## src/rtl/tc7_mod_accumulator.sv

```systemverilog
// Streaming mod-7 accumulator over thermometer-coded residues; sums each frame
// and presents the residue, beat count and illegal-code flag through a 1-deep output buffer.
module tc7_mod_accumulator #(
  parameter int CNT_W = 8
) (
  input  logic             clk,
  input  logic             rst,
  input  logic             in_valid,
  output logic             in_ready,
  input  logic [6:1]       in_tc,
  input  logic             in_last,
  output logic             out_valid,
  input  logic             out_ready,
  output logic [6:1]       out_tc,
  output logic [CNT_W-1:0] out_count,
  output logic             out_err
);

  typedef enum logic {ACC = 1'b0, HOLD = 1'b1} state_e;

  localparam logic [CNT_W-1:0] CNT_MAX = '1;

  function automatic logic tc_legal(input logic [6:1] tc);
    return tc inside {6'b000000, 6'b000001, 6'b000011, 6'b000111,
                      6'b001111, 6'b011111, 6'b111111};
  endfunction

  // Illegal patterns decode to 0 so they leave the running residue untouched.
  function automatic logic [2:0] tc_decode(input logic [6:1] tc);
    logic [2:0] n;
    n = 3'd0;
    for (int i = 1; i <= 6; i++) n = n + {2'b00, tc[i]};
    return tc_legal(tc) ? n : 3'd0;
  endfunction

  function automatic logic [2:0] mod7_add(input logic [2:0] a, input logic [2:0] b);
    logic [3:0] s;
    s = {1'b0, a} + {1'b0, b};
    if (s >= 4'd7) s = s - 4'd7;
    return s[2:0];
  endfunction

  function automatic logic [6:1] tc_encode(input logic [2:0] r);
    logic [6:1] t;
    for (int i = 1; i <= 6; i++) t[i] = (i <= int'(r));
    return t;
  endfunction

  state_e           state_q, state_d;
  logic [2:0]       acc_q, acc_d;
  logic [CNT_W-1:0] cnt_q, cnt_d;
  logic             err_q, err_d;
  logic             out_valid_q, out_valid_d;
  logic [6:1]       out_tc_q, out_tc_d;
  logic [CNT_W-1:0] out_count_q, out_count_d;
  logic             out_err_q, out_err_d;

  logic             accept, consume, cnt_sat, beat_err;
  logic [2:0]       acc_sum;
  logic [CNT_W-1:0] cnt_inc;

  assign in_ready  = ~out_valid_q | out_ready;
  assign accept    = in_valid & in_ready;
  assign consume   = (state_q == HOLD) & out_ready;

  assign cnt_sat   = (cnt_q == CNT_MAX);
  assign cnt_inc   = cnt_sat ? cnt_q : cnt_q + 1'b1;
  assign beat_err  = ~tc_legal(in_tc) | cnt_sat;
  assign acc_sum   = mod7_add(acc_q, tc_decode(in_tc));

  always_comb begin
    state_d     = state_q;
    acc_d       = acc_q;
    cnt_d       = cnt_q;
    err_d       = err_q;
    out_valid_d = out_valid_q;
    out_tc_d    = out_tc_q;
    out_count_d = out_count_q;
    out_err_d   = out_err_q;

    if (consume) begin
      out_valid_d = 1'b0;
      state_d     = ACC;
    end

    // acc/cnt/err are already zero whenever a beat lands in HOLD, so a
    // same-cycle consume+accept naturally starts the next frame from zero.
    if (accept) begin
      if (in_last) begin
        out_tc_d    = tc_encode(acc_sum);
        out_count_d = cnt_inc;
        out_err_d   = err_q | beat_err;
        out_valid_d = 1'b1;
        state_d     = HOLD;
        acc_d       = 3'd0;
        cnt_d       = '0;
        err_d       = 1'b0;
      end else begin
        acc_d = acc_sum;
        cnt_d = cnt_inc;
        err_d = err_q | beat_err;
      end
    end
  end

  always_ff @(posedge clk) begin
    if (rst) begin
      state_q     <= ACC;
      acc_q       <= 3'd0;
      cnt_q       <= '0;
      err_q       <= 1'b0;
      out_valid_q <= 1'b0;
      out_tc_q    <= 6'b000000;
      out_count_q <= '0;
      out_err_q   <= 1'b0;
    end else begin
      state_q     <= state_d;
      acc_q       <= acc_d;
      cnt_q       <= cnt_d;
      err_q       <= err_d;
      out_valid_q <= out_valid_d;
      out_tc_q    <= out_tc_d;
      out_count_q <= out_count_d;
      out_err_q   <= out_err_d;
    end
  end

  assign out_valid = out_valid_q;
  assign out_tc    = out_tc_q;
  assign out_count = out_count_q;
  assign out_err   = out_err_q;

endmodule

```

## config.mk

```make
export PLATFORM = asap7
export DESIGN_NAME = tc7_mod_accumulator
export DESIGN_NICKNAME = d
export VERILOG_FILES = /design/src/rtl/tc7_mod_accumulator.sv
export SDC_FILE = /design/constraint.sdc
export NUM_CORES = 1
export LEC_CHECK = 0
export BUFFER_PORTS_ARGS = -buffer_cell BUFx2_ASAP7_75t_R
export CAP_MARGIN = 15
export CORE_MARGIN = 1.5
export CORE_UTILIZATION = 62
export CORNER = BC
export DETAILED_ROUTE_END_ITERATION = 6
export PLACE_DENSITY = 0.86
export SYNTH_ARGS = -nofsm -noshare
export SYNTH_HDL_FRONTEND = slang
export SYNTH_SLANG_ARGS = --single-unit
```

## constraint.sdc

```tcl
# times in ps, capacitances in fF
create_clock -name clk -period 791 [get_ports clk]
set_input_delay 158.2 -clock clk [delete_from_list [all_inputs] [get_ports clk]]
set_output_delay 158.2 -clock clk [all_outputs]
set_load 1 [all_outputs]
```

## Word level (Yosys, flattened, before mapping)

Index checks and enable logic that the tools add are counted.
W data, S select, Z words.

| storage, ports and cells | value |
|---|---|
| bits in registers | 29 |
| bits in latches | 0 |
| bits in writable memories | 0 |
| memory bits (read-only) | 0 |
| bits of input ports | 11 |
| output and inout bits | 17 |
| logic and storage cells | 52 |
| memories | 0 |

| operators by class | value |
|---|---|
| add/sub/neg operators | 8 |
| $mul | 0 |
| divide/modulo/power cells | 0 |
| magnitude comparators | 7 |
| equal/unequal tests | 7 |
| shifts and indexed selects | 0 |
| mux-type cells | 12 |
| bitwise operators | 7 |
| reduce and logical (&&, ||, !) cells | 3 |

Operator list:

| cell | number |
|---|---|
| $mux W8 | 2 |
| $add A3 B1 Y3 | 3 |
| $le A3 B3 Y1 const A | 3 |
| $mux W3 | 3 |
| $add A8 B1 Y8 const B | 1 |
| $eq A8 B8 Y1 const B | 1 |
| $mux W1 | 7 |
| $reduce_bool A7 Y1 | 1 |
| $eq A6 B1 Y1 const B | 1 |
| $eq A6 B2 Y1 const B | 1 |
| $eq A6 B3 Y1 const B | 1 |
| $eq A6 B4 Y1 const B | 1 |
| $eq A6 B5 Y1 const B | 1 |
| $eq A6 B6 Y1 const B | 1 |
| $le A2 B3 Y1 const A | 2 |
| $logic_not A6 Y1 | 1 |
| $add A3 B3 Y4 | 1 |
| $ge A4 B3 Y1 const B | 1 |
| $add A2 B1 Y3 | 1 |
| $le A1 B3 Y1 const A | 1 |
| $or A1 B1 Y1 | 3 |
| $sub A3 B3 Y3 const B | 1 |
| $add A1 B1 Y2 | 1 |
| $and A1 B1 Y1 | 2 |
| 2 further kinds | 3 |

## Logic depth before layout (Yosys ltp)

Gate-level depths: netlist (run 1).

| logic depth | value |
|---|---|
| word-level depth | 10 |
| depth in mapped cells | 15 |
| depth with buffers taken out | 15 |

## Worst setup path after synthesis (run 1)

OpenSTA, ideal clock, no wires.

| timing | value |
|---|---|
| path type | input to register |
| start point | input in_tc[2] (netlist name) |
| end point | register out_tc_q, in the netlist out_tc[6] |
| arrival time | 581.1 ps |
| required time | 775.6 ps |
| slack | 194.5 ps |
| cell stages on the path | 15 |
| path buffers | 0 |
| cells stage by stage | INVx1 -> FAx1 -> FAx1 -> INVx1 -> AND2x2 -> FAx1 -> AO21x1 -> FAx1 -> INVx1 -> FAx1 -> INVx1 -> AND2x2 -> AO21x1 -> AND3x1 -> AO32x1 |

| between the ends | value |
|---|---|
| cells in the longest elaborated chain, start to end | 10 |

Ends and longest elaborated chain:

| element | RTL line | text |
|---|---|---|
| from (decl) | 10 | `input logic [6:1] in_tc,` |
| $add A1 B1 Y2 | 32 | `for (int i = 1; i <= 6; i++) n = n + {2'b00, tc[i]};` |
| $add A2 B1 Y3 | 32 |  |
| $add A3 B1 Y3 (3 in a row) | 32 |  |
| $mux W3 (*) | 33 | `return tc_legal(tc) ? n : 3'd0;` |
| $add A3 B3 Y4 (*) | 38 | `s = {1'b0, a} + {1'b0, b};` |
| $ge A4 B3 Y1 or $sub A3 B3 Y3 (tied branches) | 39 | `if (s >= 4'd7) s = s - 4'd7;` |
| $mux W3 (*) | 39 |  |
| $le A3 B3 Y1 (*) | 45 | `for (int i = 1; i <= 6; i++) t[i] = (i <= int'(r));` |
| to (signal assigned) | 122 | `out_tc_q <= out_tc_d;` |
| to (decl) | 54 | `logic [6:1] out_tc_q, out_tc_d;` |

Every way passes the cells marked *; elsewhere a longest branch is shown, timed or not.
A chain may end at the register's enable or synchronous reset.

## Worst setup path in the final report (run 1)

Ends and elaborated chain as after synthesis.

==> summary.md, run 1 <==
| Metric | Value |
|---|---|
| Warnings from Yosys | 1 |
| CTS max path bufs | 2 |
| Kind of critical path | input pin to register |
| RSZ-0062 raised after global routing | false |
| Post-synthesis sequential area ratio | 31.35% |
| Clock root buffer | BUFx2 |
| Min cycle time layout | 612.1 ps |
| Detailed Route Iter0 Violations | 45 |
| Worst R2R Setup Slack | 474 ps |
| Share of layout cells above drive strength 1 | between 30% and 40% |
| Setup TNS Final | 0 ps |
| N_diodes | 0 |
| P&R area growth vs syn | 12.11% |
| Most common library cells after synthesis | 38 x INVx1, 29 x DFFHQNx1, 15 x AND2x2, 15 x AO21x1, 11 x NOR2x1 |
| Die height | between 9 and 10 um |
| Count leader, synth | INVx1 |
| WL/cell | 1.600 um |
| PortBufs | 27 |
| Nets | 261 |
| Detail Route Antenna Nets | 0 |
| I/O pin count | 28 |
| Syn Nets | 235 |
| Die width | 9.595 um |
| Syn Std Cell Area | 26.97 um^2 |
| Power Density | 4276 mW/mm^2 |
| Crit path capture type | register |
| Crit Reg-Reg Startpoint | acc_q[0] |
| Pre-antenna DRT Iters | 4 |
| Critical Path Start Type | input pin |
| Tot GR Track Use | around 6.5% |
| Hold_sp | out_tc[4] |
| H-tree levels | 2 |
| Vias | 1990 |
| Max Cap Violations | 0 |
| Grt ovf | 0 |
| Inst Count DP | approximately 280 |
| Hold Path End | out_tc[4] |
| Setup Fix Bufs, Post-CTS | 0 |
| Class of the worst hold path | register to register |
| Gpl congestion | 0.5083 |
| Reg power frac | 46.6% |
| Post-CTS Hold Buffers | 0 |
| Reg area | between 8 and 9 um^2 |
| Internal Power | 0.09139 mW |
| Clock-pin slew on the worst setup and hold paths | roughly 19 ps |
| LEAKAGE | between 15 and 20 nW |
| Vias in the first global route | roughly 1.9k |
| Yosys top cell area share | 31.35% |
| CTS tree | built |
| Pin count of the biggest net entering global routing | 19 |
| Final Skew | ~2.1 ps |
| Drt drc | 0 |
| Synthesized area per cell | 0.1232 um^2 |
| Clock sinks | 29 |
| Distinct cell type count after synthesis | 35 |
| Sw Share | 29.30% |
| FF-to-FF path depth | 10 |
| Total core area | 40.58 um^2 |
| Relative slew slack | about two thirds |
| FMAX | 1.634 GHz |
| Worst-path fanout max | 6 |
| PostCTS Resize Cnt | 0 |
| Setup WS post-layout | 178.9 ps |
| Final HPWL DP | ~350 um |
| Synth Register Bits | 29 |
| Synthesized instance count | about 220 |
| DP Worst Slack | 139.2 ps |
| Die area | 92.06 um^2 |
| CTS Buf Count | 5 |
| Switching pwr | 0.03788 mW |
| Worst-Margin Slew | 112.6 ps |
| Slew Limit Fails | 0 |
| Wire length on M2 | 186 um |
| Comb pwr share | between 20% and 30% |
| Synth area leaders | DFFHQNx1 31%, INVx1 6.2%, AND2x2 4.9%, AO21x1 4.9%, AOI211x1 4.5% |
| Final count of negative-setup-slack endpoints | 0 |
| Peak VDD IR | ~1.6 mV |
| Final Instance Count excl. Fillers | 290 |
| Period utilization | 77.38% |
| Worst skew pair latency | ~35 ps |
| Footprint of the multi-input gates | 16.05 um^2 |
| First-pass GRT wire length | approximately 800 um |
| R2R Path End | out_tc[6] |
| Row cnt | 23 |
| M3 Wirelength | 222 um |
| Post-synth top flop | DFFHQNx1 |
| Starting Density | 66.48% |
| Yosys top cell by area | DFFHQNx1 |
| Power, Total | 0.1293 mW |
| Post-Route WL | between 400 and 500 um |
| FFs w/ async S/R, synth | 0% |
| Routed vias/inst | 6.862 |
| Worst EP arrival | 639 ps |
| Worst hold path depth | 1 |
| Clock power frac | between 20% and 30% |
| Status | complete, no violations |
| Worst Setup SP | in_tc[2] |
| Final hold violations | 0 |
| Fillcell total | 245 |
| Critical path data required time | 818 ps |
| M4 wire length | 42 um |
[cells by family (layout without fill, tap and decap cells)]
group	count (synthesis)	after routing	synth area share [%]
simple gates	62	62	20.92
fa+ha+maj	5	5	3.784
flops	29	29	31.35
xor+xnor	6	6	3.568
buf+inv	48	73	9.135
compound gates	69	69	31.24
[final cells by class]
| type | count | area share, % |
|---|---|---|
| multi-input cells | 142 | 53.09 |
| flip-flops and latches | 29 | 27.97 |
| clock buffers | 6 | 1.977 |
| repair buffers | 28 | 6.798 |
| well taps | 46 | 4.436 |
| inverters | 39 | 5.738 |
[routing by layer]
layer / global-route usage [%] / share of wire, % / up-vias
M7: 0 / 0 / -
M6: 0 / 0 / 0
M5: 1.878 / 2.8 / 0
M4: 2.130 / 9.1 / 19
M3: 13.06 / 48 / 115
M2: 14.63 / 40 / 1066
M1: - / - / 790
[power groups by stage]
stage / Combinational [mW] / Clock (mW) / Sequential [mW]
2_1_floorplan: 0.0280 / 0 / 0.0622
3_3_place_gp: 0.0336 / 0 / 0.0624
3_5_place_dp: 0.0339 / 0 / 0.0624
4_1_cts: 0.0340 / 0.0351 / 0.0603
5_1_grt: 0.0355 / 0.0369 / 0.0604
6_report: 0.0339 / 0.0351 / 0.0603
[state kept, by name, indices dropped and copies added, names as in the netlist]
name	count
acc_q	3
out_tc	6
out_valid	1
err_q	1
cnt_q	8
state_q	1
out_err	1
out_count	8
[per-stage QoR]
stage	utilization [%]	area (um^2)	hold slack, ps
CTS	74.52	30.24	40.67
global route	74.52	30.24	41.61
floorplan	-	26.97	39.04
global placement	73.05	29.64	40.23
finish	74.52	30.24	40.38
detailed placement	73.05	29.64	40.52
[cell usage in the layout, fill, tap and decap left out, drive strengths merged, types with 7 or more instances in the layout]
cell | netlist | final
AND2 | 15 | 15
AND3 | 9 | 9
AO21 | 17 | 17
AOI211 | 7 | 7
BUF | 9 | 34
DFFHQN | 29 | 29
INV | 39 | 39
NAND2 | 9 | 9
NOR2 | 11 | 11
OA21 | 8 | 8
OA211 | 9 | 9
OAI21 | 7 | 7
[worst max-delay path, stage by stage]
cell    delay (ps)
BUFx2           14
INVx1           11
FAx1            46
FAx1            66
INVx1           14
AND2x2          19
FAx1            65
AO21x1          29
FAx1            16
INVx1           13
FAx1            73
INVx1           34
AND2x2          21
AO21x1          18
AND3x1          21
AO32x1          19
[worst max path at each step]
| stage | end |
|---|---|
| after floorplan | out_tc[6] |
| after global placement | out_tc[6] |
| after detailed placement | out_tc[6] |
| after CTS | out_tc[6] |
| after global routing | out_tc[6] |
| final | out_tc[6] |
No activity file was read; power rests on OpenSTA's default activity.
==> run 2: changes to the inputs <==
Settings changed: CORE_UTILIZATION 62 to 58, PLACE_DENSITY 0.86 to 0.82.
Clock period 791 ps to 620 ps, I/O delays scaled along.
==> run 2 against run 1 <==
Net effect: combinational power rose by 32%; sequential power increased by 27%; worst hold slack better by 0.12 ps; critical path depth is the same; largest power group unchanged.
==> summary.md, run 2 (synthesis results as in run 1) <==
| Metric | Value |
|---|---|
| Total core area | 44.09 um^2 |
| Nets | 262 |
| Post-Route WL | 470 um |
| Crit path capture type | register |
| Setup TNS Final | 0 ps |
| Row cnt | 24 |
| Sequence of cells on the critical path | BUFx2 -> INVx1 -> FAx1 -> FAx1 -> INVx1 -> AND2x2 -> FAx1 -> AO21x1 -> FAx1 -> INVx1 -> FAx1 -> INVx1 -> AND2x2 -> AO21x1 -> AND3x1 -> AO32x1 |
| Clock sinks | 29 |
| Final HPWL DP | 352.4 um |
| Worst skew pair latency | around 37 ps |
| Post-CTS Hold Buffers | 0 |
| H-tree levels | 2 |
| PostCTS Resize Cnt | 0 |
| Crit path top cell by count | FAx1 |
| P&R area growth vs syn | 13.78% |
| Starting Density | 61.18% |
| Die area | 96.41 um^2 |
| Setup WS post-layout | 77.00 ps |
| Tot GR Track Use | 6.191% |
| LEAKAGE | 18.67 nW |
| Worst stage delay on the critical path | around 75 ps |
| RSZ-0062 raised after global routing | false |
| First-pass GRT wire length | 805 um |
| Gpl congestion | between 0.4 and 0.5 |
| CTS Buf Count | 5 |
| Period utilization | 87.58% |
| Drt drc | 0 |
| CP max stage cell | FAx1 |
| Peak VDD IR | between 1 and 1.5 mV |
| Most frequent cells in the layout | 38 x INVx1, 33 x BUFx2, 29 x DFFHQNx1, 15 x AO21x1, 15 x AND2x2 |
| Power Density | 5904 mW/mm^2 |
| Die height | 9.819 um |
| Status | complete, no violations |
| FMAX | 1.842 GHz |
| Commonest non-fill, non-tap cell in the layout | INVx1 |
| CTS tree | built |
| Die width | 9.819 um |
| Share of layout cells above drive strength 1 | between 30% and 40% |
| Pre-antenna DRT Iters | 3 |
| CTS max path bufs | 2 |
| Final Skew | between 2 and 3 ps |
| N_diodes | 0 |
| I/O pin count | 28 |
| Final count of negative-setup-slack endpoints | 0 |
| Detail Route Antenna Nets | 0 |
| Grt ovf | 0 |
| Worst-Margin Slew | about 110 ps |
| Critical Path Start Type | input pin |
| Pin count of the biggest net entering global routing | 19 |
| Final Instance Count excl. Fillers | 295 |
| Max Cap Violations | 0 |
| Worst-path fanout max | 6 |
| Relative slew slack | 65.04% |
| Setup Fix Bufs, Post-CTS | 0 |
| Worst EP arrival | 572 ps |
| Clock-pin slew on the worst setup and hold paths | 21 ps |
| DP Worst Slack | about 34 ps |
| Vias in the first global route | around 1.8k |
| Routed vias/inst | 6.661 |
| Class of the worst hold path | register to register |
| Slew Limit Fails | 0 |
| Inst Count DP | between 200 and 300 |
| Detailed Route Iter0 Violations | 71 |
| PortBufs | 27 |
| Clock root buffer | BUFx2 |
| Final hold violations | 0 |
| Min cycle time layout | 543.0 ps |
| Fillcell total | between 200 and 250 |
| Critical path data required time | 649 ps |
| WL/cell | ~1.6 um |
| Kind of critical path | input pin to register |
| Vias | 1965 |
run 2: cell count changes in the layout (fill, tap and decap cells not counted):
cell / previous run / this run
BUFx12: 1 / 2
BUFx2: 32 / 33
BUFx3: 1 / 2
run 2: worst max-delay path: cells and delay by family:
family	cells	cell delay (ps)
fa+ha+maj	5	241
simple gates	3	61
buf+inv	5	84
compound gates	3	60
run 2: per-stage QoR:
step	hold slack (ps)	cell area [um^2]	power, mW	utilization [%]
5_1_grt	41.32	30.69	0.1859	69.61
4_1_cts	40.75	30.69	0.1816	69.61
3_3_place_gp	40.31	29.79	0.1238	67.56
3_5_place_dp	40.09	29.79	0.1244	67.56
2_1_floorplan	39.04	26.97	0.1151	-
6_report	40.50	30.69	0.1812	69.61
run 2: where the power goes:
| part | switching [mW] | internal, mW | leakage [nW] |
|---|---|---|---|
| sequential | 0.00242 | 0.0744 | 4.74 |
| combinational | 0.0232 | 0.0214 | 13.2 |
| clock | 0.0252 | 0.0345 | 0.718 |
| total | 0.0508 | 0.130 | 18.7 |
run 2: path summary, 6_finish.rpt:
kind | start | endpoint | slack (ps) | depth (start not counted)
worst max-delay path | in_tc[2] | out_tc[6] | 77 | 16
worst min-delay path | out_count[5] | out_count[5] | 41 | 1
worst max register to register | acc_q[0] | out_tc[6] | 303 | 10
worst min register to register | out_count[5] | out_count[5] | 41 | 1
run 2: per-layer routing:
layer  wire [um]  share of wire (%)  vias up  global-route usage, %
M2           192                 41     1038                  14.35
M6             0                  0        0                      0
M7             0                  0        -                      0
M5            16                3.4        0                  2.139
M1             -                  -      796                      -
M4            38                8.1       19                  1.902
M3           222                 47      112                  11.67
run 2: area by class of cell:
cell class              instances  area [um^2]  share of cell area [%]
clock buffers                   8       0.9040                   2.945
inverters                      39        1.735                   5.653
multi-input cells             142        16.05                   52.30
well taps                      48        1.400                   4.561
repair buffers                 29        2.143                   6.983
flip-flops and latches         29        8.456                   27.55
==> run 3: changes to the inputs <==
Settings changed: REMOVE_ABC_BUFFERS from default to 1.
==> run 3 against run 2 <==
Net effect: die area unchanged; clock power is 28% lower; power is 9.3% lower; worst hold slack got worse by 0.23 ps; first-iteration DRC count down 77%; sequential power barely moved; highest routed layer unchanged.
==> summary.md, run 3 (synthesis results as in run 1) <==
| Metric | Value |
|---|---|
| Status | complete, no violations |
| Post-CTS Hold Buffers | 0 |
| Detailed Route Iter0 Violations | 16 |
| Internal Power | 0.1134 mW |
| Commonest non-fill, non-tap cell in the layout | INVx1 |
| Class of the worst hold path | register to register |
| Clock power frac | 26.1% |
| Vias in the first global route | 1775 |
| Die area | slightly below 100 um^2 |
| Switching pwr | 0.05095 mW |
| Sequence of cells on the critical path | BUFx2 -> INVx1 -> FAx1 -> FAx1 -> INVx1 -> AND2x2 -> FAx1 -> AO21x1 -> FAx1 -> INVx1 -> FAx1 -> INVx1 -> AND2x2 -> AO21x1 -> AND3x1 -> AO32x1 |
| Crit path top cell by count | FAx1 |
| Post-Route WL | 456 um |
| Worst EP arrival | 573 ps |
| PostCTS Resize Cnt | 0 |
| Final HPWL DP | 345.5 um |
| LEAKAGE | 18.35 nW |
| Total core area | between 40 and 50 um^2 |
| P&R area growth vs syn | 12.76% |
| CTS tree | built |
| N_diodes | 0 |
| Pre-antenna DRT Iters | 2 |
| Final hold violations | 0 |
| RSZ-0062 raised after global routing | false |
| Critical path buffers and inverters | 5 |
| Worst-Margin Slew | 112.3 ps |
| I/O pin count | 28 |
| Kind of cell adding the most delay to the critical path | adder cells |
| Hold slack | 40.27 ps |
| Max Cap Violations | 0 |
| Sw Share | 30.99% |
| Slew Limit Fails | 0 |
| Period utilization | between 80% and 90% |
| First-pass GRT wire length | 778 um |
| Clock-pin slew on the worst setup and hold paths | ~21 ps |
| Die width | 9.819 um |
| Setup TNS Final | 0 ps |
| Power, Total | 0.1644 mW |
| CTS Buf Count | 5 |
| Critical Path Start Type | input pin |
| Final Skew | 3.237 ps |
| Grt ovf | 0 |
| Comb pwr share | 27.2% |
| H-tree levels | 2 |
| Vias | 1940 |
| Row cnt | 24 |
| Footprint of the multi-input gates | roughly 16 um^2 |
| Drt drc | 0 |
| Clock sinks | 29 |
| Setup Fix Bufs, Post-CTS | 0 |
| Detail Route Antenna Nets | 0 |
| CTS max path bufs | 2 |
| Kind of critical path | input pin to register |
| Tot GR Track Use | around 6.0% |
| Fillcell total | 257 |
| Worst-path fanout max | 6 |
| PortBufs | 27 |
| Crit path capture type | register |
| Reg area | 8.456 um^2 |
| Worst skew pair latency | 37 ps |
| Starting Density | 61.18% |
| Die height | 9.819 um |
| Min cycle time layout | approximately 550 ps |
| Share of layout cells above drive strength 1 | 34.41% |
| Peak VDD IR | 1.121 mV |
| Power Density | 5405 mW/mm^2 |
| Gpl congestion | 0.4969 |
| WL/cell | 1.546 um |
| Clock root buffer | BUFx2 |
| FMAX | 1.832 GHz |
| Nets | 262 |
| Critical path data required time | 647 ps |
| Final count of negative-setup-slack endpoints | 0 |
| CP max stage cell | FAx1 |
| Pin count of the biggest net entering global routing | 19 |
| Worst stage delay on the critical path | approximately 75 ps |
| Routed vias/inst | 6.576 |
| Relative slew slack | 64.91% |
| Most frequent cells in the layout | 38 x INVx1, 33 x BUFx2, 29 x DFFHQNx1, 15 x AO21x1, 15 x AND2x2 |
| Reg power frac | a little under half |
run 3: layout make-up:
class                      instances  share of cell area (%)
multi-input combinational        142                   52.78
inverter                          39                   5.705
tap                               48                   4.602
timing repair buffer              29                   7.047
clock buffer                       7                   1.822
sequential                        29                   27.80
clock inverter                     1                  0.2397
run 3: through the flow:
step / instances / cell area (um^2) / setup slack, ps / util, %
global route: 295 / 30.41 / 53.38 / 68.98
floorplan: 210 / 26.24 / 57.51 / -
CTS: 295 / 30.41 / 79.12 / 68.98
detailed placement: 287 / 29.79 / 35.18 / 67.56
global placement: 287 / 29.79 / 47.82 / 67.56
finish: 295 / 30.41 / 74.14 / 68.98
run 3: power groups by stage:
stage / clock [mW] / combinational [mW] / sequential (mW)
floorplan: 0 / 0.0338 / 0.0793
global placement: 0 / 0.0443 / 0.0796
detailed placement: 0 / 0.0447 / 0.0796
CTS: 0.0438 / 0.0448 / 0.0768
global route: 0.0456 / 0.0468 / 0.0770
finish: 0.0429 / 0.0447 / 0.0768
run 3: path summary, 6_finish.rpt:
check	end	slack [ps]	cells after the start	start
max reg2reg	out_tc[6]	301	10	acc_q[0]
min reg2reg	out_count[5]	40	1	out_count[5]
max	out_tc[6]	74	16	in_tc[2]
min	out_count[5]	40	1	out_count[5]
run 3: per-layer routing:
metal,wire [um],vias to the layer above,GRT usage (%),part of all wire [%]
M1,-,795,-,-
M2,197,1033,14.76,43
M3,208,96,10.40,46
M4,36,16,2.026,7.9
M5,14,0,2.182,3.1
M6,0,0,0,0
M7,0,-,0,0
